==> src/rtl/vector_sweep_ctrl.sv <==
`default_nettype none
// ============================================================================
//  Module      : vector_sweep_ctrl
//  Description : Exhaustive input-sweep sequencer for a benchmark DUT. It
//                drives every vector 0 .. 2^N_W-1 in ascending order on N,
//                waits SETTLE extra cycles, samples dut_out and emits one
//                {vector, response} record per vector over a valid/ready
//                stream. Optional response signature is enabled by defining
//                the macro SWEEP_SIG_EN.
//  Revision    : 1.0 - initial release
// ============================================================================
module vector_sweep_ctrl #(
  parameter int N_W    = 3,   // DUT input width; sweep covers 2^N_W vectors
  parameter int OUT_W  = 1,   // DUT output width, 1..16
  parameter int SETTLE = 1    // extra settle cycles before sampling, 0..255
) (
  input  logic             CK,
  input  logic             reset,
  input  logic             start,
  output logic             busy,
  output logic             done,
  output logic [N_W-1:0]   N,
  input  logic [OUT_W-1:0] dut_out,
  output logic             rec_valid,
  input  logic             rec_ready,
  output logic [N_W-1:0]   rec_vec,
  output logic [OUT_W-1:0] rec_out,
  output logic [N_W:0]     rec_count
`ifdef SWEEP_SIG_EN
  ,
  output logic [15:0]      sig
`endif
);

  typedef enum logic [1:0] {
    S_IDLE   = 2'd0,
    S_SETTLE = 2'd1,
    S_EMIT   = 2'd2,
    S_DONE   = 2'd3
  } state_t;

  localparam logic [7:0]     C_SETTLE = 8'(SETTLE);
  localparam logic [N_W-1:0] C_LAST   = {N_W{1'b1}};
  // Largest record count: one record per vector, so 2^N_W.
  localparam logic [N_W:0]   C_MAX    = {1'b1, {N_W{1'b0}}};

  state_t             state_q, state_d;
  logic [N_W-1:0]     n_q, n_d;
  logic [7:0]         cnt_q, cnt_d;
  logic               vld_q, vld_d;
  logic [N_W-1:0]     vec_q, vec_d;
  logic [OUT_W-1:0]   out_q, out_d;
  logic [N_W:0]       count_q, count_d;
  logic               w_hs;

`ifdef SWEEP_SIG_EN
  logic [15:0]        sig_q, sig_d;
`endif

  // A record is consumed only when one is actually being offered.
  assign w_hs = vld_q && rec_ready;

  // Next-state and datapath update for the sweep sequencer.
  always_comb begin
    state_d = state_q;
    n_d     = n_q;
    cnt_d   = cnt_q;
    vld_d   = vld_q;
    vec_d   = vec_q;
    out_d   = out_q;
    count_d = count_q;
`ifdef SWEEP_SIG_EN
    sig_d   = sig_q;
`endif

    case (state_q)
      S_IDLE: begin
        if (start) begin
          n_d     = '0;
          count_d = '0;
          cnt_d   = C_SETTLE;
`ifdef SWEEP_SIG_EN
          sig_d   = '0;
`endif
          state_d = S_SETTLE;
        end
      end

      S_SETTLE: begin
        if (cnt_q != 8'd0) begin
          cnt_d = cnt_q - 8'd1;
        end else begin
          // Vector has been on N for SETTLE+1 cycles: capture the response.
          out_d   = dut_out;
          vec_d   = n_q;
          vld_d   = 1'b1;
          state_d = S_EMIT;
        end
      end

      S_EMIT: begin
        // Record and N are held untouched until the consumer takes it.
        if (w_hs) begin
          vld_d = 1'b0;
          if (count_q != C_MAX) begin
            count_d = count_q + 1'b1;
          end
`ifdef SWEEP_SIG_EN
          sig_d = {sig_q[14:0], sig_q[15]} ^ 16'(out_q);
`endif
          if (n_q == C_LAST) begin
            // Last vector stays on N; the sweep never wraps.
            state_d = S_DONE;
          end else begin
            n_d     = n_q + 1'b1;
            cnt_d   = C_SETTLE;
            state_d = S_SETTLE;
          end
        end
      end

      S_DONE: begin
        state_d = S_IDLE;
      end

      default: begin
        state_d = S_IDLE;
      end
    endcase
  end

  // State and datapath registers, cleared asynchronously so an aborted
  // sweep leaves no partial record behind.
  always_ff @(posedge CK or negedge reset) begin
    if (!reset) begin
      state_q <= S_IDLE;
      n_q     <= '0;
      cnt_q   <= '0;
      vld_q   <= 1'b0;
      vec_q   <= '0;
      out_q   <= '0;
      count_q <= '0;
    end else begin
      state_q <= state_d;
      n_q     <= n_d;
      cnt_q   <= cnt_d;
      vld_q   <= vld_d;
      vec_q   <= vec_d;
      out_q   <= out_d;
      count_q <= count_d;
    end
  end

`ifdef SWEEP_SIG_EN
  // Response signature register, held after DONE until the next start.
  always_ff @(posedge CK or negedge reset) begin
    if (!reset) begin
      sig_q <= '0;
    end else begin
      sig_q <= sig_d;
    end
  end

  assign sig = sig_q;
`endif

  // busy covers SETTLE, EMIT and DONE; done is the single DONE cycle.
  assign busy      = (state_q != S_IDLE);
  assign done      = (state_q == S_DONE);
  assign N         = n_q;
  assign rec_valid = vld_q;
  assign rec_vec   = vec_q;
  assign rec_out   = out_q;
  assign rec_count = count_q;

endmodule
`default_nettype wire

==> config.mk <==
export PLATFORM = asap7
export DESIGN_NAME = vector_sweep_ctrl
export DESIGN_NICKNAME = d
export VERILOG_FILES = /design/src/rtl/vector_sweep_ctrl.sv
export SDC_FILE = /design/constraint.sdc
export NUM_CORES = 1
export LEC_CHECK = 0
export BUFFER_PORTS_ARGS = -buffer_cell BUFx4_ASAP7_75t_R
export CORE_ASPECT_RATIO = 1.25
export CORE_UTILIZATION = 57
export CORNER = BC
export CTS_CLUSTER_SIZE = 25
export DETAILED_ROUTE_END_ITERATION = 8
export PLACE_DENSITY_LB_ADDON = 0.1
export SYNTH_ARGS = -nofsm -noshare
export SYNTH_HDL_FRONTEND = slang
export SYNTH_SLANG_ARGS = --single-unit
==> constraint.sdc <==
# times in ps, capacitances in fF
create_clock -name CK -period 240 [get_ports CK]
set_clock_uncertainty 20 [all_clocks]
set_input_delay 0 -clock CK [delete_from_list [all_inputs] [get_ports CK]]
set_output_delay 0 -clock CK [all_outputs]
set_load 2 [all_outputs]
# Word-level counts from Yosys, hierarchy flattened
# Index checks and enable logic that the tools add are counted.
# W data, S select, Z words.
dict set report op_classes {
  bitwise_logic 1
  n_eq_ne 11
  n_reduce_logical 13
  muxes 21
  n_addsub 3
}
# cell n
set op_table {}
lappend op_table {{$mux W8} 4}
lappend op_table {{$pmux W8 S3} 1}
lappend op_table {{$mux W4} 3}
lappend op_table {{$ne A2 B2 Y1 const B} 6}
lappend op_table {{$mux W3} 3}
lappend op_table {{$mux W2} 4}
lappend op_table {{$pmux W2 S4} 1}
lappend op_table {{$pmux W4 S2} 1}
lappend op_table {{$reduce_and A4 Y1} 2}
lappend op_table {{$reduce_bool A8 Y1} 1}
lappend op_table {{$sub A8 B1 Y8 const B} 1}
lappend op_table {{$pmux W3 S2} 1}
lappend op_table {{$reduce_and A3 Y1} 2}
lappend op_table {{$reduce_bool A2 Y1} 3}
lappend op_table {{$reduce_and A5 Y1} 1}
lappend op_table {{$add A4 B1 Y4 const B} 1}
lappend op_table {{$eq A2 B2 Y1 const B} 2}
lappend op_table {{$ne A4 B4 Y1 const B} 1}
lappend op_table {{$add A3 B1 Y3 const B} 1}
lappend op_table {{$eq A3 B3 Y1 const B} 1}
lappend op_table {{$reduce_bool A3 Y1} 1}
lappend op_table {{$eq A2 B1 Y1 const B} 1}
lappend op_table {{$logic_not A2 Y1} 1}
lappend op_table {{$mux W1} 2}
lappend op_table {{other kinds (4)} 4}
dict set report word_totals {
  ff_bits 22
}

# Depth between registers and ports, before layout
# Gate-level depths: netlist of the first run.
dict set report depth {
  word_depth 4
  mapped_depth 6
  ltp_nobuf 4
}

# Least setup slack after synthesis of the first run
# Ideal clock, no wire load.
dict set report synth_timing {
  path_type {register to register}
  from {register cnt_q[0]}
  to {register vec_q[0] (netlist: rec_vec[0])}
  path_buffers 1
  setup_slack_ps 44.6
  required_time_ps 205.3
  path_stages_with_launch 6
  period_less_slack_ps 195.4
  arrival_ps 160.7
  path_cell_list {DFFASRHQNx1 > AND4x2 > AND4x1 > BUFx6f > OR2x4 > OA21x2}
}
dict set report synth_between {
  elab_chain_len 3
}
# item line_no
set synth_rtl {}
lappend synth_rtl {{from (decl)} 49} ;# logic [7:0] cnt_q, cnt_d;
lappend synth_rtl {{from (signal assigned)} 146} ;# cnt_q <= cnt_d;
lappend synth_rtl {{$reduce_bool A8 Y1} 90} ;# if (cnt_q != 8'd0) begin
lappend synth_rtl {{$not A1 Y1 (no source line)} n/a}
lappend synth_rtl {{$reduce_and A2 Y1 (no source line)} n/a}
lappend synth_rtl {{to (signal assigned)} 148} ;# vec_q <= vec_d;
lappend synth_rtl {{to (decl)} 51} ;# logic [N_W-1:0] vec_q, vec_d;
# Every way passes these cells.
# A chain may end at the register's enable or synchronous reset.

# Worst setup path in the final report of the first run
dict set report layout_timing {
  from {register cnt_q[0]}
  to {register out_q (netlist: rec_out)}
}
dict set report layout_between {
  elab_chain_len 3
}
# item line_no
set layout_rtl {}
lappend layout_rtl {{$reduce_bool A8 Y1} 90}
lappend layout_rtl {{$not A1 Y1 (no source line)} n/a}
lappend layout_rtl {{$reduce_and A2 Y1 (no source line)} n/a}
lappend layout_rtl {{to (signal assigned)} 149} ;# out_q <= out_d;
lappend layout_rtl {{to (decl)} 52} ;# logic [OUT_W-1:0] out_q, out_d;
# Every way passes these cells.

==> results of run 1 <==
## flip-flops by register name, indices dropped and copies added, names as in the netlist
register   flops
rec_valid      1
rec_out        1
rec_vec        3
rec_count      4
state_q        2
cnt_q          8
N              3
## final cells by class
| type | instances | area, um2 | share of cell area, % |
|---|---|---|---|
| tie cells | 22 | 0.9623 | 3.998 |
| multi-input cells | 83 | 9.273 | 38.52 |
| repair buffers | 33 | 2.960 | 12.30 |
| well taps | 46 | 1.341 | 5.572 |
| inverters | 22 | 0.9769 | 4.058 |
| flip-flops and latches | 22 | 8.340 | 34.65 |
| clock buffers | 3 | 0.2187 | 0.9085 |
## placed cells by master, fill, tap and decap left out, types with 4 or more instances in the layout
cell type,synthesis,layout
OA211x2,4,4
AND3x1,7,7
INVx1,21,21
TIEHIx1,1,22
AND2x2,4,4
OR4x1,4,4
BUFx2,2,16
DFFASRHQNx1,22,22
BUFx4,0,18
OR2x4,4,4
OA21x2,6,6
NAND2x1,9,9
NOR2x1,6,6
## worst max-delay path: stages (launching register included)
cell and delay, ps:
DFFASRHQNx1 58, AND4x2 37, AND4x1 46, OR2x4 29, OA21x2 15, BUFx2 12
## synth_stat cells
cell	count	share of area [%]
BUFx8	1	0.90
OR4x1	4	2.1
OR3x2	1	0.52
INVx1	21	4.7
AO33x2	1	0.75
INVx2	1	0.30
OR5x1	1	0.60
OAI21x1	3	1.8
AO22x1	2	1.3
NAND3x1	1	0.82
OA21x2	6	3.1
OR3x1	2	0.90
OR3x4	1	0.67
OA211x2	4	2.4
BUFx3	1	0.45
AOI21x1	3	1.8
OR2x2	2	0.90
OAI22x1	3	2.2
AOI211x1	1	0.90
AND2x2	4	1.8
BUFx2	2	0.75
AND4x1	3	1.6
AO21x1	3	1.3
DFFASRHQNx1	22	43
NOR2x1	6	2.7
AND4x2	1	0.60
NOR3x2	1	1.5
AND5x1	3	1.8
NAND2x1	9	4.0
AND3x1	7	3.1
XOR2x2	2	1.6
AOI221x1	1	1.0
TIEHIx1	1	0.22
OA221x2	1	1.2
BUFx6f	3	2.2
OR2x4	4	2.4
AO32x1	2	1.2
OA22x2	1	0.75
## through the flow
stage | cells | utilization (%)
after floorplan | 156 | -
after global placement | 215 | 71.15
after detailed placement | 215 | 71.15
after CTS | 231 | 74.77
after global routing | 231 | 74.77
final | 231 | 74.77
## routing by layer
metal  wire [um]  vias to the layer above
M7             0                        -
M6             0                        0
M5            12                        0
M4            32                       11
M3           188                       87
M2           117                      770
M1             -                      546
## worst max-delay path by stage
| stage | start | slack (ps) | cells past startpoint | endpoint |
|---|---|---|---|---|
| floorplan | cnt_q[0] | 45 | 5 | rec_vec[0] |
| global placement | cnt_q[0] | 28 | 4 | rec_vec[1] |
| detailed placement | cnt_q[0] | 24 | 4 | rec_out |
| CTS | cnt_q[0] | 11 | 5 | rec_out |
| global route | cnt_q[0] | 5 | 5 | rec_out |
| finish | cnt_q[0] | 10 | 5 | rec_out |
## kinds of logic after synthesis
kind of cell           after synthesis  synth area share, %
AO/OA/AOI/OAI                       31                19.91
XOR/XNOR                             2                1.647
buffers and inverters               29                9.356
flip-flops                          22                42.81
other                                1               0.2246
AND/OR/NAND/NOR                     50                26.05
## power by group through the flow
| stage | Sequential [mW] | Combinational [mW] | Clock (mW) |
|---|---|---|---|
| floorplan | 0.244 | 0.421 | 0 |
| global placement | 0.259 | 0.486 | 0 |
| detailed placement | 0.261 | 0.490 | 0 |
| CTS | 0.257 | 0.501 | 0.0569 |
| global route | 0.262 | 0.521 | 0.0596 |
| finish | 0.258 | 0.499 | 0.0562 |
## repair_timing
item,4_1_cts,5_1_grt
setup endpoints to repair,0,0
gates resized for setup,0,0
hold buffers,13,0
hold endpoints to repair,30,0
==> impl_metrics.json, run 1 <==
{
  "seq_area_frac_synth_pct": 42.81,
  "dieArea_um2": 61.69,
  "worstPathArrival_ps": 234,
  "start_util_pct": 60.51,
  "finalHoldViolCount": 0,
  "dpl_worst_slack_ps": 24.28,
  "firstDrtPassIters": 2,
  "drcViolationCount": 0,
  "max-slew-margin-rel_pct": 76.39,
  "crit_fanout": 9,
  "critical_path_class": "flop to flop",
  "required_ps": 244,
  "portBuffers": 18,
  "ctsRootBufferMaster": "BUFx2",
  "ys_seq_elements": 22,
  "powerDensity_mw_per_mm2": 33800,
  "period_minus_slack_ps": 229.8,
  "boundaryPins": 19,
  "top_usage_layer": "M2",
  "status": "finished clean",
  "num-fill-cells": 158,
  "combinationalPowerShare_pct": 61.4,
  "m4_usage_pct": 1.518,
  "min-delay-start": "rec_ready",
  "gr-usage-m2_pct": 16.35,
  "cp-start-kind": "flop",
  "hp-class": "input pin to flop",
  "swShare_pct": 42.55,
  "place_area_um2": 22.91,
  "fp.dieH_um": 8.535,
  "finalCritPeriodShare_pct": 95.77,
  "gr-usage-all-layers_pct": 7.472,
  "grt-ovfl-total": 0,
  "core_area_um2": 32.19,
  "ff2ff_path_depth": 5,
  "finalNetCount": 192,
  "avgSynthCellArea_um2": 0.1443,
  "synth_cell_type_count": 38,
  "rsz0062_at_grt": "no",
  "endpoint_kind": "flop",
  "setup_violations": 0,
  "max_freq_ghz": 4.351,
  "maxSlewViolCount": 0,
  "path_clk_slew_ps": 25,
  "cts.path.max_buffers": 2,
  "rows": 23,
  "min_path_cells": 5,
  "tns_ps": 0,
  "place_hpwl_um": 259.1,
  "cts-buffers-inserted": 3,
  "ir_drop_v": 0.01818,
  "final_area_um2": 24.07,
  "clk_latency_ps": 34,
  "postCtsSetupRepairBufs": 0,
  "layout_setup_ws_ps": 10.16,
  "cts.sinks": 22,
  "drt-initial-drc-count": 71,
  "num_vias": 1414,
  "grt_pass1_vias": 1278,
  "netlist_area_um2": 19.48,
  "holdWs_ps": 2.297,
  "rrSetupSlack_ps": 10,
  "clkPwrFrac_pct": 6.9,
  "ant_nets": 0,
  "power_frac_seq_pct": 31.7,
  "r2r_end": "rec_out",
  "htreeDepth": 1,
  "yosys_warnings": 1,
  "grtUsagem3_pct": 16.03,
  "final_layout_size_suffix_gt1_share_pct": 35.68,
  "grt_max_degree": 23,
  "internal-power_uw": 467.4,
  "area_delta_synth_final_pct": 23.58,
  "wl_per_cell_um": 1.515,
  "drt-total-wl_um": 350,
  "p_switching_uw": 346.2,
  "maxCapViolCount": 0,
  "n_antenna_cell": 0,
  "die_w_um": 7.228,
  "reg2reg_from": "cnt_q[0]",
  "power.leakage_nw": 12.03,
  "grt_pass1_wl_um": 585,
  "totalPowerFinal_uw": 813.6,
  "cts_tree": "done",
  "hold_end": "N[0]",
  "netlist_instances": 135,
  "place.gp.congestion": 0.4781,
  "tightest_slew_ps": 75.56,
  "viasPerCell": 6.121
}
Note: power is estimated with default switching activity, not from simulation.
==> inputs of run 2 (changes only) <==
- SETUP_SLACK_MARGIN: unset -> 20.0
==> impl_metrics.json, run 2 (same netlist as run 1, synthesis figures left out) <==
{
  "cts_tree": "done",
  "final_area_um2": 24.09,
  "num_vias": 1410,
  "final_layout_size_suffix_gt1_share_pct": 36.22,
  "drt-total-wl_um": 351,
  "crit_fanout": 11,
  "postCtsSetupRepairBufs": 0,
  "grt_pass1_vias": 1282,
  "rsz0062_at_grt": "no",
  "holdWs_ps": 2.096,
  "wl_m2_um": 115,
  "cts.sinks": 22,
  "firstDrtPassIters": 4,
  "wl_m4_um": 35,
  "grt-ovfl-total": 0,
  "drcViolationCount": 0,
  "largest_register_ffs": 8,
  "cts-buffers-inserted": 3,
  "core_area_um2": 32.19,
  "ir_drop_v": 0.01818,
  "clk_latency_ps": 35,
  "maxSlewViolCount": 0,
  "gr-usage-all-layers_pct": 7.497,
  "cts.path.max_buffers": 2,
  "powerDensity_mw_per_mm2": 33630,
  "ctsRootBufferMaster": "BUFx2",
  "place_hpwl_um": 259.1,
  "area_delta_synth_final_pct": 23.65,
  "worstPathArrival_ps": 212,
  "grt_max_degree": 23,
  "n_antenna_cell": 0,
  "die_w_um": 7.228,
  "max_freq_ghz": 4.768,
  "status": "finished clean",
  "hp-class": "input pin to asynchronous set/reset pin",
  "ant_nets": 0,
  "finalNetCount": 192,
  "grt_pass1_wl_um": 587,
  "cp-start-kind": "flop",
  "start_util_pct": 60.51,
  "required_ps": 243,
  "maxCapViolCount": 0,
  "dr_wl_m3_um": 187,
  "period_minus_slack_ps": 209.7,
  "htreeDepth": 1,
  "place_area_um2": 22.91,
  "drt-initial-drc-count": 67,
  "setup_violations": 0,
  "rows": 23,
  "finalCritPeriodShare_pct": 87.39,
  "viasPerCell": 6.104,
  "max-slew-margin-rel_pct": 76.20,
  "finalHoldViolCount": 0,
  "power.leakage_nw": 12.04,
  "critical_path_class": "flop to flop",
  "portBuffers": 18,
  "dieArea_um2": 61.69,
  "boundaryPins": 19,
  "place.gp.congestion": 0.4781,
  "endpoint_kind": "flop",
  "fp.dieH_um": 8.535,
  "path_clk_slew_ps": 26,
  "wl_per_cell_um": 1.519,
  "tightest_slew_ps": 76.17,
  "regMostFlops": "cnt_q",
  "layout_common_cells": "DFFASRHQNx1, TIEHIx1, INVx1",
  "tns_ps": 0
}
[run 2: cell types whose count changed in the layout (fill, tap and decap cells not counted)]
| cell | previous run | this run |
|---|---|---|
| AND4x2 | 1 | 2 |
| AND4x1 | 3 | 2 |
[run 2: metrics by stage]
step | setup slack (ps) | utilization (%) | std cells | total power [mW]
CTS | 23.00 | 74.77 | 231 | 0.8110
finish | 30.26 | 74.82 | 231 | 0.8100
detailed placement | 24.28 | 71.15 | 215 | 0.7514
floorplan | 44.60 | - | 156 | 0.6649
global placement | 28.15 | 71.15 | 215 | 0.7452
global route | 25.61 | 74.82 | 231 | 0.8378
[run 2: power by group]
part           switching (mW)  internal, mW
clock network          0.0390        0.0172
registers              0.0609         0.197
logic                   0.245         0.251
total                   0.345         0.465
[run 2: metal layers]
metal  vias up  track usage, %  part of all wire, %
M7           -               0                    0
M6           0               0                    0
M5           0           2.602                  3.7
M4          12           1.587                   10
M3          80           16.08                   53
M2         771           16.16                   33
M1         547               -                    -
[run 2: worst paths after layout]
path	to	slack, ps	start	depth (start not counted)
setup reg to reg	rec_count[1]	30	state_q[1]	4
hold / removal	cnt_q[6]	2	reset	5
max in group asynchronous	rec_count[3]	181	reset	5
min in group CK	N[0]	2	rec_ready	5
hold reg to reg	rec_valid	22	rec_valid	1
setup / recovery	rec_count[1]	30	state_q[1]	4
[run 2: critical path, stage by stage (launching register included)]
cell         delay (ps)
DFFASRHQNx1          63
NOR2x1               19
AO22x1               43
OA211x2              41
OAI22x1              11
[run 2: area by class of cell]
type                    count  area, um2
flip-flops and latches     22      8.340
multi-input cells          83      9.287
tie cells                  22     0.9623
inverters                  22     0.9769
repair buffers             33      2.960
fillers                   162      8.106
clock buffers               3     0.2187
well taps                  46      1.341
[run 2: what timing repair did]
action                                  CTS  global route
endpoints found under the setup margin    0             6
gates resized for setup                   0             1
hold endpoints to repair                 30             0
hold buffers                             13             0
